### src/rtl/gomoku_match_ctrl.sv
// Gomoku match controller: power-up flicker, board clear, move entry with a
// per-move countdown, judging, board write, round scoring and best-of match end.
module gomoku_match_ctrl #(
  parameter int EDGE_BITS  = 3,
  parameter int MOVE_TIME  = 15,
  parameter int CD_BITS    = 4,
  parameter int MATCH_WINS = 3,
  parameter int SCORE_BITS = 2
) (
  input  logic                   clk,
  input  logic                   rst_n,
  input  logic                   sw_power,
  input  logic                   btn_reset,
  input  logic                   btn_ok,
  input  logic                   sec_tick,
  input  logic                   flicker_tick,
  input  logic                   key_valid,
  input  logic [EDGE_BITS:0]     key_index,
  output logic                   key_ready,
  output logic                   memrst_en,
  input  logic                   memrst_done,
  output logic                   judge_en,
  input  logic                   judge_done,
  input  logic [1:0]             judge_result,
  output logic                   ram_we,
  output logic [2*EDGE_BITS-1:0] ram_wr_addr,
  output logic [1:0]             ram_wr_data,
  output logic [2*EDGE_BITS-1:0] pos,
  output logic                   cur_side,
  output logic                   point_flicker_en,
  output logic                   screen_flicker_en,
  output logic [CD_BITS-1:0]     countdown,
  output logic [SCORE_BITS-1:0]  red_wins,
  output logic [SCORE_BITS-1:0]  green_wins,
  output logic                   buzzer_en,
  output logic [2:0]             state_o
);

  localparam int POS_BITS = 2 * EDGE_BITS;
  localparam int CNT_BITS = 2 * EDGE_BITS + 1;
  localparam logic [CNT_BITS-1:0]   LAST_CELL    = CNT_BITS'((1 << POS_BITS) - 1);
  localparam logic [CD_BITS-1:0]    CD_RELOAD    = CD_BITS'(MOVE_TIME);
  localparam logic [SCORE_BITS-1:0] SCORE_MAX    = '1;
  localparam logic [SCORE_BITS-1:0] SCORE_TARGET = SCORE_BITS'(MATCH_WINS);

  typedef enum logic [2:0] {
    STOPPED   = 3'd0,
    STARTING  = 3'd1,
    CLEARING  = 3'd2,
    WAIT      = 3'd3,
    JUDGE     = 3'd4,
    WRITE     = 3'd5,
    ROUND_END = 3'd6,
    MATCH_END = 3'd7
  } state_t;

  state_t                state, state_next;
  logic [1:0]            btn_sync;
  logic                  btn_prev;
  logic [1:0]            flick_cnt;
  logic [EDGE_BITS-1:0]  pos_x, pos_y;
  logic                  x_set, y_set;
  logic                  first_side;
  logic                  win_flag;
  logic [CNT_BITS-1:0]   piece_cnt;

  logic btn_rise;
  logic run;
  logic timeout;
  logic key_accept;
  logic both_set;
  logic match_over;

  assign btn_rise   = btn_sync[1] & ~btn_prev;
  assign run        = sw_power & ~btn_reset;
  assign timeout    = (state == WAIT) && sec_tick && (countdown == '0);
  assign key_accept = run && (state == WAIT) && key_valid && !timeout;
  assign both_set   = x_set & y_set;
  assign match_over = (red_wins == SCORE_TARGET) || (green_wins == SCORE_TARGET);

  assign pos              = {pos_y, pos_x};
  assign point_flicker_en = (state == WAIT) && both_set;
  assign state_o          = state;

  // State register.
  always_ff @(posedge clk or negedge rst_n) begin
    if (!rst_n) state <= STOPPED;
    else        state <= state_next;
  end

  // Next-state and state-decoded outputs; power and reset-game override last.
  always_comb begin
    state_next        = state;
    memrst_en         = 1'b0;
    judge_en          = 1'b0;
    ram_we            = 1'b0;
    ram_wr_addr       = '0;
    ram_wr_data       = 2'b00;
    screen_flicker_en = 1'b0;
    buzzer_en         = 1'b0;
    case (state)
      STOPPED: begin
        if (sw_power) state_next = STARTING;
      end
      STARTING: begin
        screen_flicker_en = 1'b1;
        if (flicker_tick && flick_cnt == 2'd2) state_next = CLEARING;
      end
      CLEARING: begin
        memrst_en = 1'b1;
        if (memrst_done) state_next = WAIT;
      end
      WAIT: begin
        if (!timeout && btn_rise && both_set) state_next = JUDGE;
      end
      JUDGE: begin
        judge_en = 1'b1;
        if (judge_done) state_next = (judge_result == 2'b01) ? WAIT : WRITE;
      end
      WRITE: begin
        ram_we      = 1'b1;
        ram_wr_addr = pos;
        ram_wr_data = cur_side ? 2'b10 : 2'b01;
        if (win_flag || piece_cnt == LAST_CELL) state_next = ROUND_END;
        else                                     state_next = WAIT;
      end
      ROUND_END: begin
        buzzer_en = 1'b1;
        if (match_over)    state_next = MATCH_END;
        else if (btn_rise) state_next = CLEARING;
      end
      MATCH_END: begin
        buzzer_en = 1'b1;
      end
      default: state_next = STOPPED;
    endcase
    if (!sw_power)      state_next = STOPPED;
    else if (btn_reset) state_next = CLEARING;
  end

  // Button synchroniser, key handshake and flicker counting.
  always_ff @(posedge clk or negedge rst_n) begin
    if (!rst_n) begin
      btn_sync  <= 2'b00;
      btn_prev  <= 1'b0;
      key_ready <= 1'b0;
      flick_cnt <= 2'd0;
    end else begin
      btn_sync  <= {btn_sync[0], btn_ok};
      btn_prev  <= btn_sync[1];
      key_ready <= key_accept;
      if (state != STARTING) flick_cnt <= 2'd0;
      else if (flicker_tick) flick_cnt <= flick_cnt + 2'd1;
    end
  end

  // Game datapath: coordinates, side, countdown, piece count and scores.
  always_ff @(posedge clk or negedge rst_n) begin
    if (!rst_n) begin
      pos_x      <= '0;
      pos_y      <= '0;
      x_set      <= 1'b0;
      y_set      <= 1'b0;
      cur_side   <= 1'b0;
      first_side <= 1'b0;
      win_flag   <= 1'b0;
      piece_cnt  <= '0;
      countdown  <= '0;
      red_wins   <= '0;
      green_wins <= '0;
    end else if (!sw_power) begin
      red_wins   <= '0;
      green_wins <= '0;
    end else if (btn_reset) begin
      red_wins   <= '0;
      green_wins <= '0;
      first_side <= 1'b0;
    end else begin
      case (state)
        CLEARING: begin
          if (memrst_done) begin
            cur_side  <= first_side;
            x_set     <= 1'b0;
            y_set     <= 1'b0;
            piece_cnt <= '0;
            countdown <= CD_RELOAD;
          end
        end
        WAIT: begin
          if (timeout) begin
            cur_side  <= ~cur_side;
            x_set     <= 1'b0;
            y_set     <= 1'b0;
            countdown <= CD_RELOAD;
          end else begin
            if (sec_tick) countdown <= countdown - CD_BITS'(1);
            if (key_valid) begin
              if (key_index[EDGE_BITS]) begin
                pos_y <= key_index[EDGE_BITS-1:0];
                y_set <= 1'b1;
              end else begin
                pos_x <= key_index[EDGE_BITS-1:0];
                x_set <= 1'b1;
              end
            end
          end
        end
        JUDGE: begin
          if (judge_done) begin
            if (judge_result == 2'b01) begin
              x_set <= 1'b0;
              y_set <= 1'b0;
            end else begin
              win_flag <= (judge_result == 2'b10);
            end
          end
        end
        WRITE: begin
          if (win_flag) begin
            if (cur_side) begin
              if (green_wins != SCORE_MAX) green_wins <= green_wins + SCORE_BITS'(1);
            end else begin
              if (red_wins != SCORE_MAX) red_wins <= red_wins + SCORE_BITS'(1);
            end
          end else if (piece_cnt != LAST_CELL) begin
            piece_cnt <= piece_cnt + CNT_BITS'(1);
            cur_side  <= ~cur_side;
            x_set     <= 1'b0;
            y_set     <= 1'b0;
            countdown <= CD_RELOAD;
          end
        end
        ROUND_END: begin
          if (!match_over && btn_rise) first_side <= ~first_side;
        end
        default: ;
      endcase
    end
  end

endmodule

### config.mk
export PLATFORM = ihp-sg13g2
export DESIGN_NAME = gomoku_match_ctrl
export DESIGN_NICKNAME = d
export VERILOG_FILES = /design/src/rtl/gomoku_match_ctrl.sv
export SDC_FILE = /design/constraint.sdc
export NUM_CORES = 1
export LEC_CHECK = 0
export BUFFER_PORTS_ARGS = -buffer_cell sg13g2_buf_2
export CAP_MARGIN = 20
export CORE_ASPECT_RATIO = 2
export CORE_UTILIZATION = 43
export CTS_CLUSTER_SIZE = 6
export DETAILED_ROUTE_END_ITERATION = 16
export PLACE_DENSITY = 0.66
export SLEW_MARGIN = 20
export SYNTH_ARGS = -nofsm -noshare
export SYNTH_HDL_FRONTEND = slang
export SYNTH_SLANG_ARGS = --single-unit
### constraint.sdc
create_clock -name clk -period 2.9 [get_ports clk]
set_input_delay 0.58 -clock clk [delete_from_list [all_inputs] [get_ports clk]]
set_output_delay 0.58 -clock clk [all_outputs]
set_load 0.05 [all_outputs]
* Word level (Yosys, flattened, before mapping)
Cells that the tools add are included.
** Operators by class
- $add $sub $neg :: 5
- Equal/unequal tests :: 39
- Muxes and demuxes :: 64
- Bitwise gates (word level) :: 10
- Reduce and logical (&&, ||, !) cells :: 35
** Operators by type and width (number)
- 2-bit 2-to-1 mux :: 16
- 3-bit 2-to-1 mux :: 10
- 6-bit AND reduction :: 4
- 1-bit 2-to-1 mux :: 23
- 7-bit 2-to-1 mux :: 3
- 3-bit one-hot mux with 7 select lines :: 1
- 4-bit 2-to-1 mux :: 5
- 10-bit AND reduction :: 2
- 3-bit by 1-bit != test with 1-bit output (second input constant) :: 6
- 2-bit != test (second input constant) :: 8
- 3-bit != test (second input constant) :: 5
- 7-bit one-hot mux with 2 select lines :: 1
- 7-bit AND reduction :: 2
- 3-bit equality test (second input constant) :: 4
- 4-bit != test (second input constant) :: 3
- 4-bit one-hot mux with 3 select lines :: 1
- 1-bit logical AND :: 10
- 9-bit by 1-bit != test with 1-bit output (second input constant) :: 1
- 2-bit equality test (second input constant) :: 4
- 1-bit one-hot mux with 4 select lines :: 2
- 4-bit AND reduction :: 2
- 2-bit nonzero test :: 4
- 7-bit by 1-bit adder with 7-bit output (second input constant) :: 1
- 7-bit by 6-bit equality test with 1-bit output (second input constant) :: 1
- other kinds (21) :: 34
** Word-level totals
- Register bits :: 35
- Word-level logic and storage cells :: 169

* Longest topological paths before layout
Gate-level depths: netlist of the first run.
- Word-level depth :: 10
- Mapped depth :: 7
- Mapped depth without buffers :: 6

* Worst setup path after synthesis of the first run
Ideal clock, no wire load.
- Path kind :: register to output
- Start :: register state[0], in the netlist state_o[0]
- End :: output ram_wr_addr[0]
- Arrival :: 1279 ps
- Data required time :: 2320 ps
- Slack :: 1041 ps
- Stages on the path, launching flop included :: 6
- Path buffers :: 1
- Cells stage by stage :: dfrbpq_1 -> nor2b_1 -> nand2_1 -> inv_1 -> buf_1 -> and2_1
** Between the ends
- Longest elaborated chain between the ends :: 2
** RTL lines
- start, declared :: RTL line 57 : state_t state, state_next;
- start signal, assigned :: RTL line 88 : else state <= state_next;
- 3-bit equality test :: RTL line 101 : case (state)
- 6-bit 2-to-1 mux :: RTL line 101
- end, declared :: RTL line 26 : output logic [2*EDGE_BITS-1:0] ram_wr_addr,
No other way between the ends.

* Final worst setup path of the first run
- Start :: register state[2], in the netlist state_o[2]
- End :: output ram_wr_addr[3]
The elaborated chain is that of the path after synthesis.

==> metrics.md, run 1 <==
| Metric | Value |
|---|---|
| Outcome | `completed` |
| Clk pwr share | `19.6%` |
| Seq pwr share | `63.4%` |
| FF-to-FF setup slack | `1280 ps` |
| P_leak | `0.249 uW` |
| Worst-path maximum fanout | `8` |
| Routed wire per std cell | `25.3 um` |
| Post-route ant nets | `0` |
| Cell variety after synth | `25` |
| Die area | `16200 um^2` |
| Yosys warns | `1` |
| Clock Sinks | `35` |
| Worst-path clk slew | `40 ps` |
| Count of pins over their slew limit | `0` |
| Die height | `163 um` |
| Number of fill cells | `494` |
| Crit path required time | `2320 ps` |
| Num CTS Buffers | `9` |
| FF-to-FF End | `pos_x[2]` |
| Tap cells | `0` |
| Deepest clock path buffer count | `2` |
| Placer Congestion | `0.481` |
| Worst skew pair latency | `230 ps` |
| Final min period | `1980 ps` |
| Grt ovf | `0` |
| First-iteration detailed-routing DRC count | `115` |
| Sequential fraction of the synthesis area | `48.4%` |
| Hpwl dp | `6.21 mm` |
| Nets@finish | `308` |
| CP Data Arrival Time | `1400 ps` |
| Comb pwr share | `17.1%` |
| Worst flop-to-flop path startpoint | `state_o[2]` |
| CTS tree | `built` |
| Metal2 wire length | `4.41 mm` |
| Num rows | `33` |
| Share of cells above drive strength 1 | `19.3%` |
| Hold Path Stages | `0` |
| H-tree Lvls | `3` |
| Critical Path Most Common Cell | `buf_1` |
| Post-CTS sizing | `0` |
| Initial core utilization | `44.5%` |
| Hold_sp | `btn_sync[0]` |
| Global-route wire length before repair | `11.6 mm` |
| Gate Count Post-Synth | `227` |
| GRT Util Overall | `6.96%` |
| Mapped Area | `3540 um^2` |
| Sw Pwr | `270 uW` |
| Crit-path cells | `buf_1 > nand2_1 > inv_1 > buf_1 > and2_1 > buf_2` |
| Internal Power | `900 uW` |
| Worst path max stage delay | `210 ps` |
| Antenna diode count | `0` |
| Final Hold Viols | `0` |
| Clk root buf | `buf_4` |
| Max-Cap Viols | `0` |
| Max-fanout violation count | `0` |
| # DRC | `0` |
| Slowest stage cell, crit path | `dfrbpq_1` |
| Antenna violations before repair | `0` |
| Top Layer Used | `Metal4` |
| Pre-CTS setup slack | `1120 ps` |
| IO Count | `49` |
| FF-to-FF path depth | `7` |
| Metal4 WL | `291 um` |
| Vias | `1781` |
| Setup Buffers After CTS | `0` |
| Post-route cell area | `4180 um^2` |
| Most frequent cells in the layout | `buf_2 (48), dfrbpq_1 (35), inv_1 (27)` |
| Max VDD drop | `3010 uV` |
| Setup ws final | `923 ps` |
| Hold Buf Count CTS | `0` |
| Highest Clock Rate | `506 MHz` |
| Vias in the first global route | `1732` |
| Critical path capture point type | `output pin` |
| Clock skew | `3.46 ps` |
| Port Buffer Count | `48` |
| 1st-pass router iterations | `4` |
| Worst Tran Pin Value | `370 ps` |
| Mapped Nets | `243` |
| Unrepaired setup endpoints after global routing | `false` |
| Metal3 wire length | `2.76 mm` |
| Part of the cycle the worst path needs | `68.2%` |
| Final setup violation count | `0` |
| Worst Hold Class | `reg -> reg` |
| Placed cells | `281` |
| CP Class | `reg -> out` |
| CP Launch Type | `flop` |
| CORE AREA | `7960 um^2` |
| Setup_tns | `0 ps` |
| Pwr Density | `280 nW/um^2` |
| Post-synthesis register bit count | `35` |
| Syn_area_per_cell | `15.6 um^2` |
| Commonest non-fill, non-tap cell in the layout | `buf_2` |
| Hold Path End | `btn_sync[1]` |
| Slew headroom | `85.3%` |
| Placed Area | `4020 um^2` |
| Net Sw Frac | `23.1%` |
| Drt total wl | `7.46 mm` |
| Vias/cell | `6.04` |
| P&R area growth vs syn | `18.0%` |
| Non-filler cells, final | `295` |
| Die Width | `99.2 um` |
| Pin count of the biggest net entering global routing | `9` |
[worst max-delay path: cells and delay by family, from the launching register on]
| kind | cells | cell delay [ps] |
|---|---|---|
| simple gates | 2 | 330 |
| flops | 1 | 210 |
| buf+inv | 4 | 620 |
[per-layer routing]
| layer | up-vias | track usage, % |
|---|---|---|
| Metal3 | 48 | 8.64 |
| Metal2 | 776 | 20.5 |
| Metal5 | - | 0 |
| Metal1 | 957 | - |
| Metal4 | 0 | 0 |
[state kept, by name, indices dropped and copies added (netlist names), 2 cells and up]
name / count
state_o: 3
countdown: 4
piece_cnt: 7
btn_sync: 2
flick_cnt: 2
red_wins: 2
green_wins: 2
pos_y: 3
pos_x: 3
[power by group through the flow]
stage          clock network, uW  logic (uW)  registers, uW
2_1_floorplan                  0        96.8            778
3_3_place_gp                   0         199            747
3_5_place_dp                   0         201            747
4_1_cts                      237         202            740
5_1_grt                      257         217            746
6_report                     229         200            741
[worst max-delay path by stage]
stage                     startpoint        endpoint  slack [ps]  cells past startpoint
after floorplan           state_o[0]  ram_wr_addr[0]        1040                      5
after global placement     btn_reset        pos_x[0]        1170                      5
after detailed placement   btn_reset        pos_x[1]        1120                      5
after CTS                 state_o[2]  ram_wr_addr[3]         930                      6
after global routing      state_o[2]  ram_wr_addr[3]         780                      6
final                     state_o[2]  ram_wr_addr[3]         920                      6
[through the flow]
stage          hold WS [ps]  power [uW]  util, %
6_report                199        1170     52.5
2_1_floorplan           184         875        -
3_5_place_dp            189         948     50.5
4_1_cts                 200        1180     52.5
3_3_place_gp            186         946     50.5
5_1_grt                 207        1220     52.5
[layout make-up]
class	instances	area, um^2	share of cell area (%)
sequential	35	1710	41.0
clock buffer	9	131	3.13
inverter	22	120	2.87
multi-input combinational	163	1660	39.6
clock inverter	5	27.2	0.651
timing repair buffer	61	530	12.7
[cells in the mapped netlist]
library cell / number / area, um^2
and4_1: 1 / 14.5
nand2_1: 10 / 72.6
or4_1: 1 / 14.5
buf_1: 7 / 50.8
dfrbpq_1: 35 / 1710
nand2b_1: 11 / 99.8
nor2_1: 12 / 87.1
and3_1: 7 / 88.9
nand3b_1: 5 / 63.5
nand4_1: 6 / 65.3
or2_1: 3 / 27.2
nand3_1: 11 / 99.8
mux2_1: 9 / 163
a221oi_1: 3 / 43.5
nor4_1: 2 / 21.8
nor2b_1: 7 / 63.5
xnor2_1: 2 / 29.0
and2_1: 14 / 127
o21ai_1: 18 / 163
a22oi_1: 10 / 108
a21oi_1: 14 / 127
or3_1: 3 / 38.1
a21o_1: 3 / 38.1
inv_1: 22 / 120
nor3_1: 11 / 99.8
[logic make-up (layout without fill, tap and decap cells)]
family | Yosys count | in the layout | share of synthesized area, %
AO/OA/AOI/OAI | 48 | 48 | 13.6
flip-flops | 35 | 35 | 48.4
buffers and inverters | 29 | 97 | 4.82
multiplexers | 9 | 9 | 4.61
XOR/XNOR | 2 | 2 | 0.820
AND/OR/NAND/NOR | 104 | 104 | 27.8
Note: power is estimated with default switching activity, not from simulation.
==> inputs of run 2 (changes only) <==
- ABC_AREA: unset -> 1
- clock period: 2.9 -> 1.9 ns (I/O delays scaled with it)
==> run 2 against run 1 <==
  * Non-clock buffer count unchanged
  * Hold slack got worse by 0.67 ps
  * Sequential share of layout area decreased by 0.39 points
  * Power increased by 64%
  * Critical endpoint is now ram_wr_addr[0]
==> metrics.md, run 2 <==
| Metric | Value |
|---|---|
| Tap cells | `0 (unchanged)` |
| Number of fill cells | `536 (+8.5%)` |
| Setup Buffers After CTS | `0 (unchanged)` |
| CP Class | `reg -> out` |
| Largest regs | `piece_cnt (7), countdown (4)` |
| Mapped Area | `3670 um^2 (+3.6%)` |
| Part of the cycle the worst path needs | `88.4%` |
| Die Width | `100 um (+1.1%)` |
| Synth top area cells | `dfrbpq_1 (47%), nand2_1 (11%), o21ai_1 (6.2%), inv_1 (5.2%), nand3_1 (4.7%)` |
| Metal4 WL | `474 um (+63%)` |
| P&R area growth vs syn | `15.0%` |
| Placed Area | `4060 um^2 (+0.99%)` |
| IO Count | `49 (unchanged)` |
| CP Data Arrival Time | `1300 ps (-100 ps)` |
| Pwr Density | `454 nW/um^2 (+62%)` |
| Metal3 wire length | `2.54 mm (-7.9%)` |
| Multi-input gate area | `1570 um^2 (-5.1%)` |
| Antenna violations before repair | `0 (unchanged)` |
| Ys flop type | `dfrbpq_1` |
| Worst skew pair latency | `230 ps (about the same)` |
| Slew headroom | `85.7% (+0.44 points)` |
| Buffers & Inverters on Critical Path | `3 (-1)` |
| GRT Util Overall | `6.53% (-0.42 points)` |
| Max FFs per register | `7 (unchanged)` |
| Num rows | `34 (+3.0%)` |
| Global-route wire length before repair | `11.5 mm (-1.5%)` |
| Hold Buf Count CTS | `0 (unchanged)` |
| Worst path max stage delay | `290 ps (+80 ps)` |
| Routed wire per std cell | `22.1 um (-12%)` |
| Highest Clock Rate | `595 MHz` |
| H-tree Lvls | `3 (unchanged)` |
| CP Launch Type | `flop` |
| Final Hold Viols | `0 (unchanged)` |
| Post-route ant nets | `0 (unchanged)` |
| Register Area | `1710 um^2 (unchanged)` |
| Post-route cell area | `4220 um^2 (+0.96%)` |
| Post-synth top area share | `46.7% (-1.7 points)` |
| Commonest non-fill, non-tap cell in the layout | `nand2_1` |
| Worst Hold Class | `reg -> reg` |
| 1st-pass router iterations | `4 (unchanged)` |
| Final min period | `1680 ps` |
| Max-fanout violation count | `0 (unchanged)` |
| CORE AREA | `8330 um^2 (+4.6%)` |
| Deepest clock path buffer count | `2 (unchanged)` |
| Nets@finish | `341 (+11%)` |
| Share of cells above drive strength 1 | `23.2% (+3.8 points)` |
| Mapped Nets | `276 (+14%)` |
| Pin count of the biggest net entering global routing | `9 (unchanged)` |
| Clock Sinks | `35 (unchanged)` |
| Crit path required time | `1520 ps (-800 ps)` |
| Clk root buf | `buf_4` |
| Crit-path leading delay family | `buffers and inverters` |
| Die height | `166 um (+1.4%)` |
| Count of pins over their slew limit | `0 (unchanged)` |
| Post-synthesis register bit count | `35 (unchanged)` |
| Port Buffer Count | `48 (unchanged)` |
| Unrepaired setup endpoints after global routing | `false` |
| Most frequent cells in the layout | `nand2_1 (58), buf_2 (52), inv_1 (40)` |
| Final setup violation count | `0 (unchanged)` |
| Worst-path clk slew | `40 ps (about the same)` |
| Yosys warns | `1 (unchanged)` |
| Grt ovf | `0 (unchanged)` |
| Worst-path maximum fanout | `8 (unchanged)` |
| Placer Congestion | `0.494 (+2.6%)` |
| Largest Register | `piece_cnt` |
| Die area | `16600 um^2 (+2.6%)` |
| Syn_area_per_cell | `14.1 um^2 (-9.6%)` |
| Cell accounting for the most synthesized area | `dfrbpq_1` |
| Sequential fraction of the synthesis area | `46.7% (-1.7 points)` |
| Crit-path cells | `inv_1 > nand3_1 > buf_2 > nor2b_1 > buf_2` |
| Initial core utilization | `44.1% (-0.42 points)` |
| Critical Path Most Common Cell | `buf_2` |
| Antenna diode count | `0 (unchanged)` |
| Count leader, synth | `nand2_1` |
| CTS tree | `built` |
| Critical path capture point type | `output pin` |
| P_leak | `0.266 uW (+6.7%)` |
| Clock skew | `5.84 ps (+2.37 ps)` |
| Slowest stage cell, crit path | `nand3_1` |
| # DRC | `0 (unchanged)` |
| Top post-synthesis cells by count | `nand2_1 (58), dfrbpq_1 (35), inv_1 (35), o21ai_1 (25)` |
| Setup_tns | `0 ps (unchanged)` |
| Max VDD drop | `4730 uV (+57%)` |
| Hpwl dp | `6.02 mm (-3.0%)` |
| Post-CTS sizing | `0 (unchanged)` |
| Cell variety after synth | `27 (+8.0%)` |
| First-iteration detailed-routing DRC count | `151 (+31%)` |
| Max-Cap Viols | `0 (unchanged)` |
| Vias in the first global route | `1784 (+3.0%)` |
| Worst Tran Pin Value | `359 ps (-11.0 ps)` |
| Drt total wl | `7.27 mm (-2.6%)` |
| Metal2 wire length | `4.25 mm (-3.6%)` |
| Gate Count Post-Synth | `260 (+15%)` |
| Vias | `1854 (+4.1%)` |
| Num CTS Buffers | `9 (unchanged)` |
| Outcome | `completed` |
| Vias/cell | `5.65 (-6.4%)` |
-- run 2: worst reg2reg max path: stages, from the launching register on --
cell and delay, ps:
dfrbpq_1 240, buf_2 160, inv_8 30, nand3_1 290
inv_4 70, nand2_2 80, inv_4 40, nand4_1 290
o21ai_1 150
-- run 2: cell families (layout without fill, tap and decap cells) --
logic type	Yosys count	after routing	synth area share, %
muxes	1	1	0.495
xor gates and xnor gates	3	3	1.19
AOI/OAI and AO/OA	37	37	9.15
buffers and inverters	46	114	10.4
DFF	35	35	46.7
and+or+nand+nor	138	138	32.0
-- run 2: routing by layer --
layer	GRT usage (%)	vias to the layer above	part of all wire, %
Metal5	0	-	0
Metal4	0.415	0	6.5
Metal3	8.33	54	35
Metal2	18.3	798	59
Metal1	-	1002	-
-- run 2: metrics by stage --
stage,utilization (%),power (uW),hold slack [ps],std cells,setup WS (ps)
floorplan,-,1450,184,260,322
global placement,48.8,1570,190,314,392
detailed placement,48.8,1580,189,314,383
CTS,50.7,1940,201,328,199
global route,50.7,2010,203,328,60.1
finish,50.7,1920,198,328,220
-- run 2: worst paths after layout --
check / from / endpoint / slack [ps] / depth (start not counted)
min in group asynchronous: rst_n / pos_y[2] / 380 / 1
max reg2reg: state_o[2] / pos_x[2] / 390 / 8
min: btn_sync[0] / btn_sync[1] / 200 / 0
max in group asynchronous: rst_n / first_side / 1080 / 3
min reg2reg: btn_sync[0] / btn_sync[1] / 200 / 0
max: state_o[1] / ram_wr_addr[0] / 220 / 5
-- run 2: cell type report --
cell class | instances | share of cell area, %
Sequential cell | 35 | 40.6
Clock inverter | 5 | 0.645
Timing Repair Buffer | 61 | 12.7
Inverter | 39 | 5.63
Clock buffer | 9 | 3.10
Multi-Input combinational cell | 179 | 37.2
-- run 2: report_power, final --
group | internal [uW] | switching, uW
Clock | 181 | 177
Combinational | 125 | 262
Sequential | 1120 | 55.6
Total | 1420 | 495
==> inputs of run 3 (changes only) <==
- REMOVE_ABC_BUFFERS: unset -> 1
==> run 3 against run 2 <==
  * Clock power up 1%
  * Non-clock buffer count increased by 1
  * Design area grew 0.17%
  * Fmax decreased by 3.8%
  * Worst setup slack worse by 67 ps
  * Global-route usage is 0.19 points higher
  * Power increased by 0.17%
  * Critical path type unchanged
  * Largest power group unchanged
==> metrics.md, run 3 (synthesized netlist as in run 2, its figures left out) <==
| Metric | Value |
|---|---|
| FF-to-FF path depth | `8 (unchanged)` |
| Non-filler cells, final | `329 (+0.30%)` |
| Part of the cycle the worst path needs | `91.9% (+3.5 points)` |
| Antenna violations before repair | `0 (unchanged)` |
| Setup Buffers After CTS | `0 (unchanged)` |
| Die height | `166 um (unchanged)` |
| Global-route wire length before repair | `11.8 mm (+3.1%)` |
| Post-CTS sizing | `0 (unchanged)` |
| P_leak | `0.266 uW (+0.15%)` |
| Hold Buf Count CTS | `0 (unchanged)` |
| Hpwl dp | `5.90 mm (-2.0%)` |
| First-iteration detailed-routing DRC count | `127 (-16%)` |
| Worst skew pair latency | `230 ps (about the same)` |
| Final min period | `1750 ps (+66.8 ps)` |
| Deepest clock path buffer count | `2 (unchanged)` |
| Grt ovf | `0 (unchanged)` |
| Final setup violation count | `0 (unchanged)` |
| Share of cells above drive strength 1 | `22.2% (-0.98 points)` |
| Die area | `16600 um^2 (unchanged)` |
| Most frequent cells in the layout | `nand2_1 (58), buf_2 (48), inv_1 (40)` |
| Pwr Density | `454 nW/um^2 (about the same)` |
| Die Width | `100 um (unchanged)` |
| Outcome | `completed` |
| FF-to-FF setup slack | `370 ps (-20 ps)` |
| GRT Util Overall | `6.73% (+0.19 points)` |
| Clock Sinks | `35 (unchanged)` |
| 1st-pass router iterations | `4 (unchanged)` |
| Antenna diode count | `0 (unchanged)` |
| Post-route ant nets | `0 (unchanged)` |
| Vias in the first global route | `1821 (+2.1%)` |
| Max-fanout violation count | `0 (unchanged)` |
| Clock skew | `5.57 ps (-0.270 ps)` |
| Crit path required time | `1520 ps (about the same)` |
| CP Data Arrival Time | `1370 ps (+70 ps)` |
| Slew headroom | `85.9% (+0.20 points)` |
| Levels on crit path | `6 (+1)` |
| Total power | `1920 uW (+0.17%)` |
| Critical path capture point type | `output pin` |
| Nets@finish | `342 (+0.29%)` |
| Tap cells | `0 (unchanged)` |
| CP Class | `reg -> out` |
| Max FFs per register | `7 (unchanged)` |
| Max-Cap Viols | `0 (unchanged)` |
| Placed cells | `315 (+0.32%)` |
| Crit-path cells | `inv_1 > nand3_1 > buf_1 > buf_4 > nor2_1 > buf_2` |
| CTS tree | `built` |
| Buffers & Inverters on Critical Path | `4 (+1)` |
| CORE AREA | `8330 um^2 (unchanged)` |
| Unrepaired setup endpoints after global routing | `false` |
| Pin count of the biggest net entering global routing | `9 (unchanged)` |
| Num rows | `34 (unchanged)` |
| Worst Tran Pin Value | `354 ps (-5.01 ps)` |
| Worst-path clk slew | `40 ps (about the same)` |
| Port Buffer Count | `48 (unchanged)` |
| Worst flop-to-flop path startpoint | `state_o[1]` |
| Count of pins over their slew limit | `0 (unchanged)` |
| Launch point of the worst path | `state_o[1]` |
| Routed wire per std cell | `22.3 um (+0.49%)` |
| Utilization after layout | `50.7% (+0.087 points)` |
| Hold Path Stages | `0 (unchanged)` |
| Final Hold Viols | `0 (unchanged)` |
| P&R area growth vs syn | `15.2%` |
| Commonest non-fill, non-tap cell in the layout | `nand2_1` |
| Num CTS Buffers | `9 (unchanged)` |
| Max VDD drop | `3780 uV (-20%)` |
| CP Launch Type | `flop` |
| Largest Register | `piece_cnt` |
| Worst path max stage delay | `310 ps (+20 ps)` |
| Vias/cell | `5.63 (-0.36%)` |
| Crit path capture | `ram_wr_data[0]` |
| Setup_tns | `0 ps (unchanged)` |
| Clk root buf | `buf_4` |
| Hold slack final | `199 ps (+0.800 ps)` |
| Placer Congestion | `0.500 (+1.3%)` |
| Worst Hold Class | `reg -> reg` |
| Drt total wl | `7.32 mm (+0.80%)` |
| Vias | `1853 (-0.054%)` |
| H-tree Lvls | `3 (unchanged)` |
| Initial core utilization | `44.1% (unchanged)` |
| Worst-path maximum fanout | `8 (unchanged)` |
| Slowest stage cell, crit path | `nand3_1` |
| # DRC | `0 (unchanged)` |
| Crit-path leading delay family | `buffers and inverters` |
| IO Count | `49 (unchanged)` |
| Highest Clock Rate | `573 MHz (-3.8%)` |
| Largest regs | `piece_cnt (7), countdown (4)` |
| FF-to-FF End | `countdown[1]` |
[run 3: how the worst min path moves through the flow]
stage,endpoint,from,slack [ps]
final,btn_sync[1],btn_sync[0],200
after global routing,btn_sync[1],btn_sync[0],210
after CTS,btn_sync[1],btn_sync[0],200
after detailed placement,btn_sync[1],btn_sync[0],190
after global placement,btn_sync[1],btn_sync[0],190
after floorplan,btn_sync[1],btn_sync[0],180
[run 3: report_power, final]
part	switching, uW	internal (uW)
sequential	55.6	1120
combinational	262	125
clock	180	181
[run 3: per-layer routing]
layer,global-route usage [%],wire length (um)
Metal2,18.8,4330
Metal3,8.81,2770
Metal4,0.194,220
Metal5,0,0
[run 3: worst register-to-register path: stages (launching register included)]
cell and delay [ps]:
dfrbpq_1 220, inv_1 110, nand3_1 310, inv_2 190, nand4_1 290, nand2_1 100
nor2b_2 70, o21ai_1 50, nand2_1 60
[run 3: final cells by class]
type / count / area (um^2)
Clock buffer: 9 / 131
Clock inverter: 5 / 27.2
Fill cell: 537 / 4100
Inverter: 39 / 238
Multi-Input combinational cell: 179 / 1570
Sequential cell: 35 / 1710
Timing Repair Buffer: 62 / 544
[run 3: through the flow]
| stage | area, um^2 | worst slack (ps) |
|---|---|---|
| 2_1_floorplan | 3520 | 55.3 |
| 3_3_place_gp | 4070 | 369 |
| 3_5_place_dp | 4070 | 375 |
| 4_1_cts | 4230 | 130 |
| 5_1_grt | 4230 | 4.69 |
| 6_report | 4230 | 153 |
